$ cat src/rtl/alu_pkg.sv
// ---------------------------------------------------------------------------
// alu_pkg
// Shared definitions for the 16-bit flag-producing ALU and the blocks that
// sit downstream of it.
//   ALU_WIDTH      : width of the ALU sum
//   FLAG_*         : bit positions inside alu_flags_t
//                    {sign, zero, carry, parity, overflow} = bits 4..0
//   alu_flags_t    : 5-bit packed flag vector
//   alu_result_t   : {sum, flags} as produced by the ALU in one cycle
//   pack_flags()   : builds an alu_flags_t from the individual flag wires
// ---------------------------------------------------------------------------
package alu_pkg;

    localparam int ALU_WIDTH   = 16;
    localparam int FLAG_W      = 5;

    localparam int FLAG_SIGN   = 4;
    localparam int FLAG_ZERO   = 3;
    localparam int FLAG_CARRY  = 2;
    localparam int FLAG_PARITY = 1;
    localparam int FLAG_OVF    = 0;

    typedef logic [FLAG_W-1:0] alu_flags_t;

    typedef struct packed {
        logic [ALU_WIDTH-1:0] sum;
        alu_flags_t           flags;
    } alu_result_t;

    // Places each flag at its fixed index so callers never depend on
    // concatenation order.
    function automatic alu_flags_t pack_flags(
        input logic sign,
        input logic zero,
        input logic carry,
        input logic parity,
        input logic overflow
    );
        alu_flags_t f;
        f              = '0;
        f[FLAG_SIGN]   = sign;
        f[FLAG_ZERO]   = zero;
        f[FLAG_CARRY]  = carry;
        f[FLAG_PARITY] = parity;
        f[FLAG_OVF]    = overflow;
        return f;
    endfunction

endpackage

$ cat src/rtl/sat_counter.sv
// ---------------------------------------------------------------------------
// sat_counter
// Event counter that counts up by one per inc pulse and sticks at its
// all-ones value instead of wrapping. A clear in the same cycle as an
// increment leaves the counter at 1, so that event is not lost.
//   Parameters: W     - counter width
//   Ports:      clk   - clock, rising edge
//               rst_n - synchronous active-low reset
//               clr   - clear to zero (or to one together with inc)
//               inc   - count one event
//               count - current count (registered)
// ---------------------------------------------------------------------------
module sat_counter #(
    parameter int W = 8
) (
    input  logic         clk,
    input  logic         rst_n,
    input  logic         clr,
    input  logic         inc,
    output logic [W-1:0] count
);

    logic [W-1:0] count_reg;
    logic [W-1:0] count_next;

    always_comb begin
        count_next = count_reg;
        if (clr) begin
            count_next = inc ? W'(1) : '0;
        end else if (inc && (count_reg != '1)) begin
            count_next = count_reg + W'(1);
        end
    end

    always_ff @(posedge clk) begin
        if (!rst_n) begin
            count_reg <= '0;
        end else begin
            count_reg <= count_next;
        end
    end

    assign count = count_reg;

endmodule

$ cat src/rtl/alu_flag_capture.sv
// ---------------------------------------------------------------------------
// alu_flag_capture
// First register stage after the combinational ALU. Each accepted ALU result
// {sum, flags} goes into a 2-entry skid buffer (head/tail registers, FIFO
// order) that is drained through a valid/ready handshake. Alongside the data
// path the block keeps sticky carry/overflow bits and two saturating event
// counters for software readback.
//   Parameters: WIDTH  - datapath width (keep equal to the ALU sum width)
//               CNT_W  - width of each event counter
//   Ports:      clk, rst_n          - clock, synchronous active-low reset
//               in_valid / in_ready - ALU-side handshake (in_ready registered)
//               sum, sign, zero, carry, parity, overflow - ALU outputs
//               out_valid / out_ready - consumer-side handshake
//               out_sum, out_flags  - head entry ({sign,zero,carry,parity,ovf})
//               clr_stat            - clears sticky bits and counters
//               sticky_flags        - {carry_seen, overflow_seen}
//               carry_count, ovf_count - saturating event counts
// ---------------------------------------------------------------------------
module alu_flag_capture
    import alu_pkg::*;
#(
    parameter int WIDTH = ALU_WIDTH,
    parameter int CNT_W = 8
) (
    input  logic             clk,
    input  logic             rst_n,

    input  logic             in_valid,
    output logic             in_ready,
    input  logic [WIDTH-1:0] sum,
    input  logic             sign,
    input  logic             zero,
    input  logic             carry,
    input  logic             parity,
    input  logic             overflow,

    output logic             out_valid,
    input  logic             out_ready,
    output logic [WIDTH-1:0] out_sum,
    output logic [4:0]       out_flags,

    input  logic             clr_stat,
    output logic [1:0]       sticky_flags,
    output logic [CNT_W-1:0] carry_count,
    output logic [CNT_W-1:0] ovf_count
);

    localparam int CNT_CARRY = 0;
    localparam int CNT_OVF   = 1;
    localparam int NUM_CNT   = 2;

    // ---------------------------------------------------------------------
    // Buffer state
    // ---------------------------------------------------------------------
    logic [1:0]       occ_reg;
    logic [1:0]       occ_next;
    logic             in_ready_reg;
    logic             in_ready_next;
    logic [WIDTH-1:0] head_sum_reg;
    logic [WIDTH-1:0] head_sum_next;
    logic [WIDTH-1:0] tail_sum_reg;
    logic [WIDTH-1:0] tail_sum_next;
    alu_flags_t       head_flags_reg;
    alu_flags_t       head_flags_next;
    alu_flags_t       tail_flags_reg;
    alu_flags_t       tail_flags_next;

    logic             carry_seen_reg;
    logic             carry_seen_next;
    logic             overflow_seen_reg;
    logic             overflow_seen_next;

    alu_flags_t       in_flags;
    logic             push;
    logic             pop;

    assign in_flags = pack_flags(sign, zero, carry, parity, overflow);

    // in_ready_reg is zero throughout reset, so a handshake during reset can
    // never push; pops during reset are overridden by the reset branch.
    assign push = in_valid && in_ready_reg;
    assign pop  = (occ_reg != 2'd0) && out_ready;

    // ---------------------------------------------------------------------
    // Next-state for the 2-entry FIFO. The head register always holds the
    // oldest entry so the outputs come straight from a flop.
    // ---------------------------------------------------------------------
    always_comb begin
        occ_next        = occ_reg;
        head_sum_next   = head_sum_reg;
        head_flags_next = head_flags_reg;
        tail_sum_next   = tail_sum_reg;
        tail_flags_next = tail_flags_reg;

        unique case ({push, pop})
            2'b10: begin
                if (occ_reg == 2'd0) begin
                    head_sum_next   = sum;
                    head_flags_next = in_flags;
                end else begin
                    tail_sum_next   = sum;
                    tail_flags_next = in_flags;
                end
                occ_next = occ_reg + 2'd1;
            end
            2'b01: begin
                // Promote the tail only if one exists; popping the last
                // entry leaves the (now invalid) head contents untouched.
                if (occ_reg == 2'd2) begin
                    head_sum_next   = tail_sum_reg;
                    head_flags_next = tail_flags_reg;
                end
                occ_next = occ_reg - 2'd1;
            end
            2'b11: begin
                // Occupancy is unchanged; the new entry lands behind the
                // one that remains after the pop.
                if (occ_reg == 2'd1) begin
                    head_sum_next   = sum;
                    head_flags_next = in_flags;
                end else begin
                    head_sum_next   = tail_sum_reg;
                    head_flags_next = tail_flags_reg;
                    tail_sum_next   = sum;
                    tail_flags_next = in_flags;
                end
            end
            default: begin
            end
        endcase

        // Registered ready: reflects the occupancy that will exist after
        // this edge, so a full buffer blocks the very next cycle.
        in_ready_next = (occ_next != 2'd2);
    end

    // ---------------------------------------------------------------------
    // Sticky status: a clear and a setting push in the same cycle leaves
    // the bit set.
    // ---------------------------------------------------------------------
    always_comb begin
        carry_seen_next    = (clr_stat ? 1'b0 : carry_seen_reg)
                           | (push & in_flags[FLAG_CARRY]);
        overflow_seen_next = (clr_stat ? 1'b0 : overflow_seen_reg)
                           | (push & in_flags[FLAG_OVF]);
    end

    always_ff @(posedge clk) begin
        if (!rst_n) begin
            occ_reg           <= 2'd0;
            in_ready_reg      <= 1'b0;
            head_sum_reg      <= '0;
            head_flags_reg    <= '0;
            tail_sum_reg      <= '0;
            tail_flags_reg    <= '0;
            carry_seen_reg    <= 1'b0;
            overflow_seen_reg <= 1'b0;
        end else begin
            occ_reg           <= occ_next;
            in_ready_reg      <= in_ready_next;
            head_sum_reg      <= head_sum_next;
            head_flags_reg    <= head_flags_next;
            tail_sum_reg      <= tail_sum_next;
            tail_flags_reg    <= tail_flags_next;
            carry_seen_reg    <= carry_seen_next;
            overflow_seen_reg <= overflow_seen_next;
        end
    end

    // ---------------------------------------------------------------------
    // Event counters, one per counted flag.
    // ---------------------------------------------------------------------
    logic [NUM_CNT-1:0] cnt_inc;
    logic [CNT_W-1:0]   cnt_val [NUM_CNT];

    assign cnt_inc[CNT_CARRY] = push & in_flags[FLAG_CARRY];
    assign cnt_inc[CNT_OVF]   = push & in_flags[FLAG_OVF];

    generate
        for (genvar gi = 0; gi < NUM_CNT; gi++) begin : g_cnt
            sat_counter #(
                .W (CNT_W)
            ) u_sat_counter (
                .clk   (clk),
                .rst_n (rst_n),
                .clr   (clr_stat),
                .inc   (cnt_inc[gi]),
                .count (cnt_val[gi])
            );
        end
    endgenerate

    // ---------------------------------------------------------------------
    // Outputs
    // ---------------------------------------------------------------------
    assign in_ready     = in_ready_reg;
    assign out_valid    = (occ_reg != 2'd0);
    assign out_sum      = head_sum_reg;
    assign out_flags    = head_flags_reg;
    assign sticky_flags = {carry_seen_reg, overflow_seen_reg};
    assign carry_count  = cnt_val[CNT_CARRY];
    assign ovf_count    = cnt_val[CNT_OVF];

endmodule

$ cat config.mk
export PLATFORM = ihp-sg13g2
export DESIGN_NAME = alu_flag_capture
export DESIGN_NICKNAME = d
export VERILOG_FILES = /design/src/rtl/alu_pkg.sv /design/src/rtl/sat_counter.sv /design/src/rtl/alu_flag_capture.sv
export SDC_FILE = /design/constraint.sdc
export NUM_CORES = 1
export LEC_CHECK = 0
export BUFFER_PORTS_ARGS = -buffer_cell sg13g2_buf_2
export CAP_MARGIN = 0
export CORE_AREA = 22 22 107 193
export CTS_CLUSTER_SIZE = 7
export DETAILED_ROUTE_END_ITERATION = 6
export DIE_AREA = 0 0 129 215
export REMOVE_ABC_BUFFERS = 1
export SKIP_LAST_GASP = 1
export SYNTH_ARGS = -nofsm -noshare
export SYNTH_HDL_FRONTEND = slang
export SYNTH_SLANG_ARGS = --single-unit
$ cat constraint.sdc
create_clock -name clk -period 1.4 [get_ports clk]
set_clock_uncertainty 0.2 [all_clocks]
set_input_delay 0.28 -clock clk [delete_from_list [all_inputs] [get_ports clk]]
set_output_delay 0.28 -clock clk [all_outputs]
set_load 0.02 [all_outputs]
==> metrics, run 1 <==
status=complete, but fails checks; failing checks=fanout limit; Seq/Total Area, Yosys=0.558; vias in the first global route=2722; r2r endpoint=tail_sum_reg[8]; Post-synth top cells=dfrbpq_1 (63), inv_1 (48), o21ai_1 (31); Slew HR=0.910; largest fanout on the critical path=8; Layout area overhead=39.2%; htree depth=4; total global-route track usage=0.0561; post-CTS setup buffer count=0; Starting Density=0.385; Crit path arrival time=1.22 ns; Clock Path Buffers=2; Final Hold Vio Count=0; die height=215 microns; PwrDens=666 mW/mm^2; Worst-path clk slew=0.03 ns; count leader, synth=dfrbpq_1; max-fanout violation count=1; synthesized netlist cell count=310; leakage=465 nW; critical-path cell list=dlygate4sd3_1 > buf_2 > buf_2 > buf_1 > o21ai_1 > a221oi_1; IO Pins=67; Startpoint Class=input pin; Slew Limit Fails=0; Setup crit end kind=flip-flop; clock latency on the worst-skew pair=0.30 ns; num rows=45; hold_buf cts=14; Crit path depth=6; share of the synthesized area in the top cell type=0.558; Reg2Reg Setup Slack=0.15 ns; launch point of the worst reg-to-reg path=occ_reg[1]; Seq cells post-synth=63; Routed WL=10400 microns; tap cells=0; initial antenna violation count=0; PortBufs=66; Final Cycle Share=0.914; die area=0.0277 sq mm; Top delay family on crit path=buffers and inverters; DRC viols=0; HP Class=input pin to flip-flop; post-cts resize count=0; CTS tree=built; fraction of layout cells with a size suffix above 1=0.204; synth warn=1; CP Class=input pin to flip-flop; max incr delay on CP=0.35 ns; Fmax achieved=0.782 GHz; Final TNS setup=0 ns; Yosys cell types=29; worst r2r path cells=5; Total Nets Final=513; GRT overflow=0; Hold Path Depth=3; fin crit period=1.28 ns; CP max stage cell=dlygate4sd3_1; Max-Cap Viols=0; drt wl/cell=21.4 microns; Mapped Area=0.00554 sq mm; Peak VDD IR=0.00693 V; CP startpoint=rst_n; Final ANT Viol Nets=0; first-pass GRT wire length=16600 microns; Final WS setup=0.121 ns; initial DRC count=97; length of the first detailed-routing pass in iterations=4; RSZ-0062 raised after global routing=no; root buf cell=buf_8; Area contributors post-synth=dfrbpq_1 (56%), mux2_1 (6.9%), a221oi_1 (5.8%); CP most frequent cell=buf_2; clock buffer count from CTS=17; CP Data Required Time=1.34 ns; Yosys top cell by area=dfrbpq_1; setup violators final=0; number of clock sinks=63; CORE AREA=0.0144 sq mm; Top FF cell, synth=dfrbpq_1; Worst Path Buf+Inv=4; total number of vias=2475; worst slack at placement=0.0320 ns; Die X=129 microns; Post-Syn Area per Cell=17.9 sq um; Via density=5.09; Placer Congestion=0.516; HPWL Detailed=8140 microns; # diodes=0; hold path start=parity; Slew @ Worst Pin=0.225 ns; largest net degree at the start of global routing=17; Hold Path Sink=out_flags[1]
-- report_power, final --
group          internal [mW]  switching (mW)
Clock                   1.71           0.627
Sequential              2.51          0.0199
Combinational          0.122           0.151
Total                   4.34           0.797
-- cells by family (layout without fill, tap and decap cells) --
family / Yosys count / count (layout) / synth area share
flip-flops: 63 / 63 / 0.558
buffers and inverters: 65 / 179 / 0.0770
multiplexers: 22 / 22 / 0.0724
AO/OA/AOI/OAI: 69 / 69 / 0.136
other: 1 / 63 / 0.00131
XOR/XNOR: 1 / 1 / 0.00262
AND/OR/NAND/NOR: 89 / 89 / 0.153
-- cell type report --
class / instances / area (sq um)
clock buffers: 17 / 749
clock inverters: 1 / 5.44
fillers: 817 / 6660
inverters: 48 / 261
multi-input cells: 181 / 2020
flip-flops and latches: 63 / 3090
tie cells: 63 / 457
repair buffers: 113 / 1130
-- worst min-delay path, cell delays in order --
cell and delay, ns:
buf_2 0.06, o21ai_1 0.09, a221oi_1 0.04
-- through the flow --
stage / util / area (sq um) / std cells / hold slack [ns] / total power [mW]
floorplan: - / 5820 / 355 / 0.0755 / 2.66
global placement: 0.468 / 6720 / 454 / 0.0832 / 2.80
detailed placement: 0.468 / 6720 / 454 / 0.0863 / 2.80
CTS: 0.536 / 7710 / 486 / 0.00383 / 5.19
global route: 0.536 / 7710 / 486 / 0.0136 / 5.29
finish: 0.536 / 7710 / 486 / 0.0188 / 5.14
-- cells in the final DEF (no fill, tap or decap) --
master,n
inv_1,49
nand4_1,4
nand3_1,9
nor2b_1,4
or3_1,1
buf_1,22
nand2b_2,1
or4_1,1
nand3b_1,2
nor4_1,1
buf_2,74
nand2_1,10
and3_1,5
dfrbpq_1,63
buf_8,4
and2_1,27
nor2_1,8
a21oi_1,15
mux2_2,1
nor3_2,2
and4_1,2
buf_16,16
a221oi_1,22
nand2b_1,4
o21ai_1,31
mux2_1,21
tiehi,63
dlygate4sd3_1,14
xnor2_1,1
a21o_2,1
nor3_1,8
-- layer usage --
layer / up-vias / GRT usage / routed length [microns]
Metal2: 1053 / 0.128 / 5130
Metal1: 1412 / - / -
Metal3: 10 / 0.0991 / 5230
Metal5: - / 0 / 0
Metal4: 0 / 0 / 33
-- worst max-delay path by stage --
stage | end | slack (ns)
floorplan | out_flags[0] | -0.11
global placement | out_sum[4] | 0.03
detailed placement | tail_sum_reg[2] | 0.03
CTS | out_sum[10] | 0.12
global route | tail_sum_reg[8] | 0.02
finish | out_sum[15] | 0.12
(Power assumes the default switching activity.)
==> run 2: changes to the inputs <==
- PLACE_DENSITY: not set -> 0.57
- RECOVER_POWER: not set -> 50
==> run 2 against run 1 <==
Compared with the run above:
- the flow still finishes with violations (fanout limit)
- wire length hardly changed
- flip-flop and latch count stayed put
- setup slack worse by 0.0057 ns
- non-clock buffer count is 5 lower
- critical path depth stayed put
- first-iteration DRC count is 37% lower
- largest power group unchanged
- cell area is 1.8% lower
- combinational power is 5% lower
- fmax is 0.44% lower
- highest routed layer unchanged
- count of clock-buffer cells in the layout stayed put
==> metrics, run 2 (synthesized netlist as in run 1, its figures left out) <==
Die X=129 microns (unchanged); tap cells=0 (unchanged); combinational share of power=0.050 (was 0.053); Worst-path clk slew=0.03 ns (about the same); CP max stage cell=dlygate4sd3_1 (unchanged); PortBufs=66 (unchanged); fraction of layout cells with a size suffix above 1=0.123 (was 0.204); max-fanout violation count=1 (unchanged); initial antenna violation count=0 (unchanged); Crit path depth=6 (unchanged); # diodes=0 (unchanged); CP Data Required Time=1.35 ns (was 1.34 ns); post-cts resize count=0 (unchanged); Hold Path Depth=3 (unchanged); Final ANT Viol Nets=0 (unchanged); critical-path cell list=dlygate4sd3_1 > buf_2 > buf_2 > buf_1 > o21ai_1 > a221oi_1 (unchanged); htree depth=4 (unchanged); GRT overflow=0 (unchanged); IO Pins=67 (unchanged); Slew Limit Fails=0 (unchanged); clock buffer count from CTS=17 (unchanged); total global-route track usage=0.0562 (was 0.0561); first-pass GRT wire length=16400 microns (was 16600 microns); largest net degree at the start of global routing=17 (unchanged); Slew HR=0.884 (was 0.910); Starting Density=0.385 (unchanged); PwrDens=677 mW/mm^2 (was 666 mW/mm^2); Final Hold Vio Count=0 (unchanged); Startpoint Class=input pin (unchanged); drt wl/cell=21.6 microns (was 21.4 microns); Slew @ Worst Pin=0.291 ns (was 0.225 ns); die height=215 microns (unchanged); Clock Path Buffers=2 (unchanged); HPWL Detailed=8240 microns (was 8140 microns); Placer Congestion=0.523 (was 0.516); Routed WL=10400 microns (about the same); vias in the first global route=2622 (was 2722); die area=0.0277 sq mm (unchanged); number of clock sinks=63 (unchanged); worst r2r path cells=4 (was 5); Fmax achieved=0.778 GHz (was 0.782 GHz); setup violators final=0 (unchanged); total number of vias=2514 (was 2475); Total Nets Final=508 (was 513); failing checks=fanout limit (unchanged); Pint=4.32 mW (was 4.34 mW); CP Class=input pin to flip-flop (unchanged); CP most frequent cell=buf_2 (unchanged); switching power=797 uW (about the same); Peak VDD IR=0.00566 V (was 0.00693 V); most frequent cells in the layout=dfrbpq_1 (63), tiehi (63), buf_1 (56) (was buf_2 (74), dfrbpq_1 (63), tiehi (63)); Via density=5.23 (was 5.09); HP Class=input pin to flip-flop (unchanged); status=complete, but fails checks (unchanged); Final Cycle Share=0.918 (was 0.914); Clock power frac=0.456 (was 0.455); RSZ-0062 raised after global routing=no (unchanged); fin crit period=1.28 ns (about the same); largest fanout on the critical path=8 (unchanged); leakage=469 nW (was 465 nW); num rows=45 (unchanged); clock latency on the worst-skew pair=0.29 ns (was 0.30 ns); switching part of the total=0.156 (was 0.155); initial DRC count=61 (was 97); length of the first detailed-routing pass in iterations=4 (unchanged); Top delay family on crit path=buffers and inverters (unchanged); max incr delay on CP=0.34 ns (was 0.35 ns); CTS tree=built (unchanged); Max-Cap Viols=0 (unchanged); Post-Route Utilization=0.527 (was 0.536); DP Area=0.00666 sq mm (was 0.00672 sq mm); DRC viols=0 (unchanged); Layout area overhead=36.7% (was 39.2%); Seq pwr share=0.494 (was 0.492); CORE AREA=0.0144 sq mm (unchanged); dpl cells=449 (was 454); Setup crit end kind=flip-flop (unchanged); Worst Path Buf+Inv=4 (unchanged); fin cells=481 (was 486); Fin Hold WS=0.0124 ns (was 0.0188 ns); post-route cell area=0.00757 sq mm (was 0.00771 sq mm); root buf cell=buf_8 (unchanged); Crit path arrival time=1.24 ns (was 1.22 ns)
==> run 2: cell types whose count changed in the layout (fill, tap and decap cells not counted) <==
cell and delta:
buf_2 -38, buf_1 +34, nor3_2 -1, buf_8 -2, nor3_1 +1, buf_4 +1
==> run 2: timing repair <==
action | 4_1_cts | 5_1_grt
setup buffers | 0 | 0
hold endpoints to repair | 15 | 0
hold buffers | 14 | 0
endpoints found under the setup margin | 0 | 0
==> run 2: routing by layer <==
metal / track usage / wire [microns] / part of all wire / vias up
Metal1: - / - / - / 1399
Metal2: 0.134 / 5170 / 0.50 / 1067
Metal3: 0.0947 / 5030 / 0.48 / 48
Metal4: 0 / 191 / 0.018 / 0
Metal5: 0 / 0 / 0 / -
==> run 2: path summary, 6_finish.rpt <==
| check | start | slack [ns] | endpoint |
|---|---|---|---|
| worst max-delay path | rst_n | 0.12 | out_sum[1] |
| worst min register to register | tail_sum_reg[0] | 0.09 | out_sum[0] |
| worst max register to register | in_ready | 0.12 | g_cnt[0].u_sat_counter.count[6] |
| worst min-delay path | sum[10] | 0.01 | out_sum[10] |
==> run 2: cell type report <==
type | count | area [sq um]
timing repair buffer | 108 | 1000
clock inverter | 1 | 5.44
fill | 831 | 6800
multi-input combinational | 181 | 2010
clock buffer | 17 | 749
inverter | 48 | 261
tie | 63 | 457
sequential | 63 | 3090
==> run 2: stage by stage <==
step	setup TNS, ns	total power, mW	worst slack (ns)
after floorplan	-2.36	2.66	-0.112
after global placement	0	2.79	0.0628
after detailed placement	0	2.79	0.0105
after CTS	0	5.18	0.112
after global routing	0	5.27	0.0298
final	0	5.12	0.115
==> run 2: power groups by stage <==
stage | sequential (mW) | clock (mW) | combinational (mW)
floorplan | 2.57 | 0 | 0.0937
global placement | 2.55 | 0 | 0.242
detailed placement | 2.55 | 0 | 0.245
CTS | 2.53 | 2.38 | 0.270
global route | 2.53 | 2.45 | 0.289
finish | 2.53 | 2.34 | 0.258
==> run 2: worst reg2reg max path: stages, from the launching register on <==
cell and delay, ns:
dfrbpq_1 0.23, nand3_1 0.18, nor3_1 0.29, and4_1 0.23, nor3_1 0.04
